[config.mk]
export PLATFORM = ihp-sg13g2
export DESIGN_NAME = fetch_unit
export DESIGN_NICKNAME = d
export VERILOG_FILES = /design/src/rtl/fetch_unit_pkg.sv /design/src/rtl/fetch_buf.sv /design/src/rtl/fetch_unit.sv
export SDC_FILE = /design/constraint.sdc
export NUM_CORES = 1
export LEC_CHECK = 0
export ABC_AREA = 1
export BUFFER_PORTS_ARGS = -buffer_cell sg13g2_buf_2
export CAP_MARGIN = 20
export CELL_PAD_IN_SITES_DETAIL_PLACEMENT = 0
export CELL_PAD_IN_SITES_GLOBAL_PLACEMENT = 2
export CORE_UTILIZATION = 43
export CTS_CLUSTER_SIZE = 6
export DETAILED_ROUTE_END_ITERATION = 6
export PLACE_DENSITY_LB_ADDON = 0.1
export SKIP_CTS_REPAIR_TIMING = 1
export SLEW_MARGIN = 30
export SYNTH_ARGS = -nofsm -noshare
export SYNTH_HDL_FRONTEND = slang
export SYNTH_HIERARCHICAL = 1
export SYNTH_SLANG_ARGS = --single-unit
[constraint.sdc]
create_clock -name clk -period 3.55 [get_ports clk]
set_input_delay 0 -clock clk [delete_from_list [all_inputs] [get_ports clk]]
set_output_delay 0 -clock clk [all_outputs]
set_load 0.1 [all_outputs]
[src/rtl/fetch_unit_pkg.sv]
// Shared constants and helpers for the instruction fetch stage.
package fetch_unit_pkg;

  localparam int          XLEN_DEF     = 32;
  localparam logic [31:0] RESET_PC_DEF = 32'h0000_0000;
  localparam int          INST_BYTES   = 4;

  // Bits needed to hold a count in the range 0..n.
  function automatic int cnt_width(input int n);
    return (n < 1) ? 1 : $clog2(n + 1);
  endfunction

endpackage

[src/rtl/fetch_buf.sv]
// Synchronous FIFO used both as the {inst, pc} buffer and as the request-address tag queue.
// Flush has priority over push and pop; a push into a full FIFO is accepted only alongside a pop.
module fetch_buf
  import fetch_unit_pkg::*;
#(
  parameter  int WIDTH = 64,
  parameter  int DEPTH = 2,
  localparam int AW    = (DEPTH > 1) ? $clog2(DEPTH) : 1,
  localparam int CW    = cnt_width(DEPTH)
) (
  input  logic             clk,
  input  logic             rst,
  input  logic             push,
  input  logic [WIDTH-1:0] push_data,
  input  logic             pop,
  input  logic             flush,
  output logic [WIDTH-1:0] pop_data,
  output logic [CW-1:0]    count,
  output logic             full,
  output logic             empty
);

  logic [WIDTH-1:0] mem_q [DEPTH];
  logic [AW-1:0]    wr_ptr_q, wr_ptr_d;
  logic [AW-1:0]    rd_ptr_q, rd_ptr_d;
  logic [CW-1:0]    count_q, count_d;
  logic             do_push, do_pop;

  function automatic logic [AW-1:0] ptr_inc(input logic [AW-1:0] p);
    return (p == AW'(DEPTH - 1)) ? '0 : p + AW'(1);
  endfunction

  assign full     = (count_q == CW'(DEPTH));
  assign empty    = (count_q == '0);
  assign count    = count_q;
  assign pop_data = mem_q[rd_ptr_q];

  always_comb begin
    // NOTE: every *_d gets a default first so no path leaves it unassigned (no latch).
    do_push  = push && (!full || pop);
    do_pop   = pop && !empty;
    wr_ptr_d = wr_ptr_q;
    rd_ptr_d = rd_ptr_q;
    count_d  = count_q;
    if (flush) begin
      wr_ptr_d = '0;
      rd_ptr_d = '0;
      count_d  = '0;
    end else begin
      if (do_push) wr_ptr_d = ptr_inc(wr_ptr_q);
      if (do_pop)  rd_ptr_d = ptr_inc(rd_ptr_q);
      case ({do_push, do_pop})
        2'b10:   count_d = count_q + CW'(1);
        2'b01:   count_d = count_q - CW'(1);
        default: count_d = count_q;
      endcase
    end
  end

  // NOTE: sequential state uses <= so all flops sample pre-edge values together.
  always_ff @(posedge clk or posedge rst) begin
    if (rst) begin
      wr_ptr_q <= '0;
      rd_ptr_q <= '0;
      count_q  <= '0;
    end else begin
      wr_ptr_q <= wr_ptr_d;
      rd_ptr_q <= rd_ptr_d;
      count_q  <= count_d;
    end
  end

  // NOTE: storage is not reset; an entry is only observed behind count, which is.
  always_ff @(posedge clk) begin
    if (do_push && !flush) mem_q[wr_ptr_q] <= push_data;
  end

endmodule

[src/rtl/fetch_unit.sv]
// Instruction fetch: owns the PC, issues in-order imem reads, buffers returned words for decode.
// Redirects flush the buffer and mark every in-flight request to be dropped on return.
module fetch_unit
  import fetch_unit_pkg::*;
#(
  parameter int             XLEN      = XLEN_DEF,
  parameter logic [XLEN-1:0] RESET_PC = XLEN'(RESET_PC_DEF),
  parameter int             MAX_OUT   = 2,
  parameter int             BUF_DEPTH = 2
) (
  input  logic            clk,
  input  logic            rst,
  output logic            imem_req_valid,
  input  logic            imem_req_ready,
  output logic [XLEN-1:0] imem_req_addr,
  input  logic            imem_rsp_valid,
  input  logic [XLEN-1:0] imem_rsp_data,
  input  logic            redirect_valid,
  input  logic [XLEN-1:0] redirect_pc,
  output logic            F_valid,
  input  logic            D_ready,
  output logic [XLEN-1:0] F_inst,
  output logic [XLEN-1:0] F_pc
);

  localparam int OW = cnt_width(MAX_OUT);
  localparam int BW = cnt_width(BUF_DEPTH);
  localparam int SW = cnt_width(MAX_OUT + BUF_DEPTH);

  logic [XLEN-1:0]   pc_q, pc_d;
  logic [OW-1:0]     k_q, k_d;
  logic [OW-1:0]     outstanding;
  logic              tag_full, tag_empty;
  logic [XLEN-1:0]   tag_pc;
  logic [BW-1:0]     buf_count;
  logic              buf_full, buf_empty;
  logic [2*XLEN-1:0] buf_head;
  logic              accept, rsp_ok, rsp_keep, pop;
  logic [SW-1:0]     credit_used;

  // The tag queue depth tracks outstanding requests exactly, so its count is O.
  fetch_buf #(.WIDTH(XLEN), .DEPTH(MAX_OUT)) u_tag_fifo (
    .clk       (clk),
    .rst       (rst),
    .push      (accept),
    .push_data (imem_req_addr),
    .pop       (rsp_ok),
    .flush     (1'b0),
    .pop_data  (tag_pc),
    .count     (outstanding),
    .full      (tag_full),
    .empty     (tag_empty)
  );

  fetch_buf #(.WIDTH(2 * XLEN), .DEPTH(BUF_DEPTH)) u_inst_buf (
    .clk       (clk),
    .rst       (rst),
    .push      (rsp_keep),
    .push_data ({imem_rsp_data, tag_pc}),
    .pop       (pop),
    .flush     (redirect_valid),
    .pop_data  (buf_head),
    .count     (buf_count),
    .full      (buf_full),
    .empty     (buf_empty)
  );

  assign rsp_ok   = imem_rsp_valid && !tag_empty;
  assign rsp_keep = rsp_ok && (k_q == '0) && !redirect_valid;
  assign accept   = imem_req_valid && imem_req_ready;
  assign F_valid  = !buf_empty && !redirect_valid;
  assign pop      = F_valid && D_ready;
  assign F_inst   = buf_empty ? '0 : buf_head[2*XLEN-1:XLEN];
  assign F_pc     = buf_empty ? '0 : buf_head[XLEN-1:0];

  // Live in-flight requests plus buffered words must leave room for one more return.
  assign credit_used    = SW'(outstanding) - SW'(k_q) + SW'(buf_count) - SW'(pop);
  assign imem_req_valid = !rst && !redirect_valid && !tag_full && (credit_used < SW'(BUF_DEPTH));
  assign imem_req_addr  = pc_q;

  always_comb begin
    pc_d = pc_q;
    k_d  = k_q;
    if (redirect_valid) begin
      pc_d = redirect_pc;
      k_d  = outstanding - OW'(rsp_ok);
    end else begin
      if (accept) pc_d = pc_q + XLEN'(INST_BYTES);
      if (rsp_ok && (k_q != '0)) k_d = k_q - OW'(1);
    end
  end

  always_ff @(posedge clk or posedge rst) begin
    if (rst) begin
      pc_q <= RESET_PC;
      k_q  <= '0;
    end else begin
      pc_q <= pc_d;
      k_q  <= k_d;
    end
  end

  a_no_orphan_rsp : assert property (@(posedge clk) disable iff (rst)
    !(imem_rsp_valid && tag_empty));
  a_no_overflow : assert property (@(posedge clk) disable iff (rst)
    !(rsp_keep && buf_full && !pop));

endmodule
==> Word-level counts from Yosys, hierarchy flattened <==
Memories as Yosys holds them, arrays and structs flattened.
Cells that the tools add are included.
{ "word_totals": {"mem_count": 2, "word_cells": 85, "register_bits": 42, "ramBits": 192, "output_inout_bits": 98, "inputBits": 70} }
{ "classes": {"eq_ne": 6, "n_addsub": 14, "order_cmp": 1, "muxes": 21, "reduce_logical": 33} }
{ "memory_table": {"columns": ["name", "depth", "width", "read_ports", "rd_clocked_by_memory_dff", "wr", "line", "text"], "rows": [
  ["u_inst_buf.mem_q", 2, 64, 1, 0, 1, "fetch_buf.sv:23", "logic [WIDTH-1:0] mem_q [DEPTH];"],
  ["u_tag_fifo.mem_q", 2, 32, 1, 0, 1, "fetch_buf.sv:23", null]
]} }
{ "ops": {"columns": ["op", "n"], "rows": [
  ["$mux 32", 4],
  ["$add 32x3->32 const B", 1],
  ["$logic_and 1x1->1", 15],
  ["$mux 1", 12],
  ["$reduce_bool 2->1", 6],
  ["$eq 2x2->1 const B", 4],
  ["$pmux 2 s2", 2],
  ["$logic_not 1->1", 6],
  ["$logic_not 2->1", 3],
  ["$mux 2", 3],
  ["$sub 2x1->2 const B", 3],
  ["$add 1x1->1 const B", 4],
  ["$add 2x1->2 const B", 2],
  ["$eq 2x1->1 const B", 2],
  ["$add 3x2->3", 1],
  ["$lt 3x2->1 const B", 1],
  ["$reduce_bool 3->1", 1],
  ["$sub 2x2->3", 1],
  ["$sub 3x1->3", 1],
  ["$logic_or 1x1->1", 2],
  ["$sub 2x1->2", 1]
]} }

==> Logic depth before layout (Yosys ltp) <==
{ "depth": {"ltp_word": 11, "ltp_mapped": 25, "depth_no_buf": 22} }

==> Hierarchy <==
The synthesis kept the hierarchy.
{ "modules_own_cells": {"columns": ["mod", "cells_each", "instances", "seq_area_each_um2", "area_per_inst_um2"], "rows": [
  ["fetch_buf at u_inst_buf", 585, 1, 6466.5, 11574.1],
  ["fetch_buf at u_tag_fifo", 311, 1, 3331.2, 5944.0],
  ["fetch_unit", 329, 1, 1665.6, 4328.6]
]} }

==> Least setup slack after synthesis <==
OpenSTA, ideal clock, no wires.
{ "synth_timing": {"path_type": "register -> register", "from": "reg u_inst_buf.count_q[0] (netlist: u_inst_buf/count[0])", "to": "mem u_tag_fifo/mem_q[0][23] in the netlist's numbering", "arrival_time_ps": 3604, "period_less_slack_ps": 3732, "t_required_ps": 3422, "setup_ps": 128, "setup_slack_ps": -182, "n_path_buf": 4, "path_stages_with_launch": 24, "cell_sequence": "dfrbpq_1 > buf_16 > nor2_1 > nor2_1 > and2_1 > nor2_1 > nand2b_1 > xnor2_1 > inv_1 > nand2_1 > a21oi_1 > xnor2_1 > nand2b_1 > nand3_1 > nor2_1 > nand2_1 > inv_1 > buf_4 > inv_1 > nor2_2 > nand2_2 > buf_8 > buf_16 > o21ai_1"} }
{ "synth_via": {"elab_chain_cells": 11, "word_cells_on_any_way": 12, "cone_classes": "2 x add/sub; 1 x order compare; 2 x mux; 7 x reduce/logical"} }
{ "synth_lines": {"columns": ["item", "line", "text"], "rows": [
  ["start: declaration", "fetch_buf.sv:26", "logic [CW-1:0] count_q, count_d;"],
  ["start signal: assignment", "fetch_buf.sv:69", "count_q <= count_d;"],
  ["$logic_not 2->1", "fetch_buf.sv:34", "assign empty = (count_q == '0);"],
  ["via buf_empty", "fetch_unit.sv:36", "logic buf_full, buf_empty;"],
  ["$logic_not 1->1", "fetch_unit.sv:71", "assign F_valid = !buf_empty && !redirect_valid;"],
  ["$logic_and 1x1->1", "fetch_unit.sv:71", null],
  ["via F_valid", "fetch_unit.sv:20", "output logic F_valid,"],
  ["$logic_and 1x1->1", "fetch_unit.sv:72", "assign pop = F_valid && D_ready;"],
  ["via pop", "fetch_unit.sv:38", "logic accept, rsp_ok, rsp_keep, pop;"],
  ["$sub 3x1->3", "fetch_unit.sv:77", "assign credit_used = SW'(outstanding) - SW'(k_q) + SW'(buf_count) - SW'(pop);"],
  ["$lt 3x2->1", "fetch_unit.sv:78", "assign imem_req_valid = !rst && !redirect_valid && !tag_full && (credit_used < SW'(BUF_DEPTH));"],
  ["$logic_and 1x1->1", "fetch_unit.sv:78", null],
  ["via imem_req_valid", "fetch_unit.sv:13", "output logic imem_req_valid,"],
  ["$logic_and 1x1->1", "fetch_unit.sv:70", "assign accept = imem_req_valid && imem_req_ready;"],
  ["via accept", "fetch_unit.sv:38", null],
  ["$logic_and 1x1->1", "fetch_buf.sv:40", "do_push = push && (!full || pop);"],
  ["$mux 1", "fetch_buf.sv:75", "if (do_push && !flush) mem_q[wr_ptr_q] <= push_data;"],
  ["$mux 1 (implied by the code)", "fetch_buf.sv:75", null],
  ["end: declaration", "fetch_buf.sv:23", null]
]} }
The timed path passes the listed nets, and every way through them passes these cells.

==> Worst setup path in the final report <==
{ "layout_timing": {"from": "reg pc_q[2] (netlist: imem_req_addr[2])", "to": "reg pc_q[31] (netlist: imem_req_addr[31])"} }
{ "layout_via": {"elab_chain_cells": 3} }
{ "layout_lines": {"columns": ["item", "line", "text"], "rows": [
  ["start: declaration", "fetch_unit.sv:30", "logic [XLEN-1:0] pc_q, pc_d;"],
  ["start signal: assignment", "fetch_unit.sv:98", "pc_q <= pc_d;"],
  ["$add 32x3->32", "fetch_unit.sv:88", "if (accept) pc_d = pc_q + XLEN'(INST_BYTES);"],
  ["$mux 32", "fetch_unit.sv:88", null],
  ["$mux 32", "fetch_unit.sv:84", "if (redirect_valid) begin"]
]} }
No other way between the ends. The select of a mux whose other input is x is not followed.
A chain may end at the register's enable or synchronous reset.

==> metrics.md <==
| Metric | Value |
|---|---|
| Peak supply drop | `0.00965 V` |
| Aggregate global-route resource usage | `between 7 and 8%` |
| Core footprint | `50,100 um2` |
| Accumulated negative setup slack | `0 ns` |
| Setup slack, reg-to-reg | `0.69 ns` |
| Placed wire-length estimate after detailed placement | `29,500 um` |
| Clock Pin Slew Worst Setup and Hold Paths | `roughly 0.020 ns` |
| Hold slack final | `0.0345 ns` |
| Iter 0 DRT Violations | `257` |
| Wire length of the first global-routing pass | `approximately 59,000 um` |
| Aggregate global routing overflow | `0` |
| Layout filler cell count | `2,824` |
| H-Tree Level Count | `3` |
| Max Fanout on Critical Path | `7` |
| CTS tree | `built` |
| Mapped Area | `roughly 22,000 um2` |
| Die area | `67,800 um2` |
| Count of mapped cells out of synthesis | `1,224` |
| Placer's final routability congestion estimate | `0.545` |
| Worst min path class | `in2async` |
| Starting Density | `43.6%` |
| Cts bufs inserted | `48` |
| Worst path top cell family by delay | `simple AND/OR/NAND/NOR gates` |
| Total Nets Final | `roughly 1,800` |
| Share of final-layout standard cells stronger than drive strength 1 | `18.5%` |
| Number of tap instances | `0` |
| Antenna cell count | `0` |
| Clock insertion delay at the later pin of the skew report | `0.30 ns` |
| Worst path buffer plus inverter count | `0` |
| Clock tree sinks | `about 230` |
| Outcome | `complete, no violations` |
| Standard-cell rows | `59` |
| Pin count of the biggest net entering global routing | `9` |
| Max-slew violations | `0` |
| Average instance area after synthesis | `17.8 um2` |
| Number of I/O port buffers | `167` |
| CP max-delay cell | `sg13g2_nand4_1` |
| Worst relative slew slack | `83.2%` |
| Detail-routed net length per standard cell | `21.9 um` |
| Capture instance of the worst register-to-register path | `imem_req_addr[31]$_DFFE_PP0P_` |
| Y dimension of the die | `260 um` |
| Signed area change from the synthesized netlist to the final layout | `23.8%` |
| Shortest clock period the worst path allows after layout | `2.86 ns` |
| Count of yosys warnings during synthesis | `5` |
| Routed Metal4 length | `107 um` |
| Maximum clock frequency | `between 0.3 and 0.4 GHz` |
| Critical Path, Cell by Cell | `nand3_1 > nor3_2 > nand4_1 > nor3_2 > nand4_1 > nor3_2 > nand4_1 > nor3_2 > nand4_1 > nor3_2 > nand3_1 > nand2b_2 > nand3_1 > nand2_1` |
| Reg2reg path depth | `14` |
| Power density of the placed cells | `about 330 nW/um2` |
| Number of max-cap violations | `0` |
| Number of search-and-repair iterations in the first detailed-routing pass | `4` |
| Clk Tree Root Cell | `sg13g2_buf_8` |
| Die span in x | `approximately 260 um` |
| Worst Tran Pin Value | `around 0.42 ns` |
| Vias in the first global route | `9,650` |
| DRC violation count after routing | `0` |
| Fin area | `27,000 um2` |
| Classification of the worst setup path | `reg2reg` |
| Pins over their fanout limit | `0` |
| Num ports | `168` |
| Most used cell, CP | `sg13g2_nor3_2` |
| Total setup violations reported at the end of the flow | `0` |
| RSZ-0062 raised after global routing | `false` |
| Reg2reg start | `imem_req_addr[2]$_DFFE_PP0P_` |
| DRT Metal2 WL | `19,200 um` |
| Stage delay of the slowest cell on the critical path | `0.29 ns` |
| Initial antenna violation count | `0` |
| Worst clock skew | `0.00516 ns` |
| Endpoint required time on the critical path | `3.73 ns` |
| CTS max path bufs | `3` |
| Final period util | `80.4%` |
| Sort of element at the start of the critical path | `flip-flop` |
| Via count | `8,916` |
| Via-per-instance ratio | `5.14` |
| Final Hold Violating Endpoints | `0` |
| Number of nets with antenna violations after routing | `0` |
| LEAKAGE | `1600 nW` |
| Critical path capture point type | `flip-flop` |
| Worst EP arrival | `3.03 ns` |
| Final Routed Wirelength | `38,000 um` |
| Metal3 WL | `18,600 um` |
| Total placed instance area | `24,000 um2` |
==> registers in the layout, summed over array words and instances, names as in the netlist <==
register	count
imem_req_addr	32
u_tag_fifo/mem_q	64
u_inst_buf/rd_ptr_q	1
u_tag_fifo/wr_ptr_q	1
u_tag_fifo/rd_ptr_q	1
u_inst_buf/count	2
u_tag_fifo/count	2
u_inst_buf/mem_q	128
u_inst_buf/wr_ptr_q	1
k_q	2
==> final cells by class <==
type | count | area, um2 | area share [%]
tie cells | 197 | 1430 | 5.29
clock buffers | 49 | 2030 | 7.49
flip-flops and latches | 234 | 11500 | 42.4
inverters | 130 | 717 | 2.65
repair buffers | 340 | 3370 | 12.5
multi-input cells | 786 | 8040 | 29.7
==> metal layers <==
| layer | up-vias | share of wire, % | track usage, % |
|---|---|---|---|
| Metal1 | 5001 | - | - |
| Metal2 | 3889 | 51 | 15.9 |
| Metal3 | 24 | 49 | 13.3 |
| Metal4 | 2 | 0.28 | 0 |
| Metal5 | - | 0.016 | 0 |
==> through the flow <==
step / total power, mW / worst slack [ns] / util (%) / cells
2_1_floorplan: 6.00 / 0.161 / - / 1418
3_3_place_gp: 6.35 / 0.831 / 47.8 / 1622
3_5_place_dp: 6.37 / 0.706 / 47.8 / 1622
4_1_cts: 9.05 / 0.692 / 51.9 / 1671
5_1_grt: 9.38 / 0.271 / 54.0 / 1736
6_report: 9.01 / 0.695 / 54.0 / 1736
==> power breakdown <==
group          switching [mW]  internal [mW]
Sequential              0.237           4.33
Combinational            1.08          0.711
Clock                   0.834           1.81
Total                    2.15           6.86
==> placed cells by master (no fill, tap or decap), drive strengths merged <==
cell type and count:
dlygate4sd3 65, nor4 1, dfrbpq 234, nor2 21, a22oi 15, tiehi 192, a221oi 1, mux2 98
a21oi 13, buf 324, nor2b 74, nor3 11, xor2 3, and2 2, a21o 1, nand2 255
nand4 9, nand3 31, xnor2 10, nand3b 6, tielo 5, or2 4, inv 130, o21ai 217
nand2b 14
==> worst max path at each step <==
stage,start,to,slack [ns],cells past startpoint
floorplan,u_inst_buf/count[0]$_DFFE_PP0P_,u_tag_fifo/mem_q[0][23]$_DFFE_PP_,0.16,23
global placement,imem_req_addr[2]$_DFFE_PP0P_,imem_req_addr[31]$_DFFE_PP0P_,0.83,14
detailed placement,imem_req_addr[2]$_DFFE_PP0P_,imem_req_addr[31]$_DFFE_PP0P_,0.71,14
CTS,imem_req_addr[2]$_DFFE_PP0P_,imem_req_addr[31]$_DFFE_PP0P_,0.69,14
global route,imem_req_addr[2]$_DFFE_PP0P_,imem_req_addr[31]$_DFFE_PP0P_,0.27,14
finish,imem_req_addr[2]$_DFFE_PP0P_,imem_req_addr[31]$_DFFE_PP0P_,0.69,14
(Power assumes the default switching activity.)
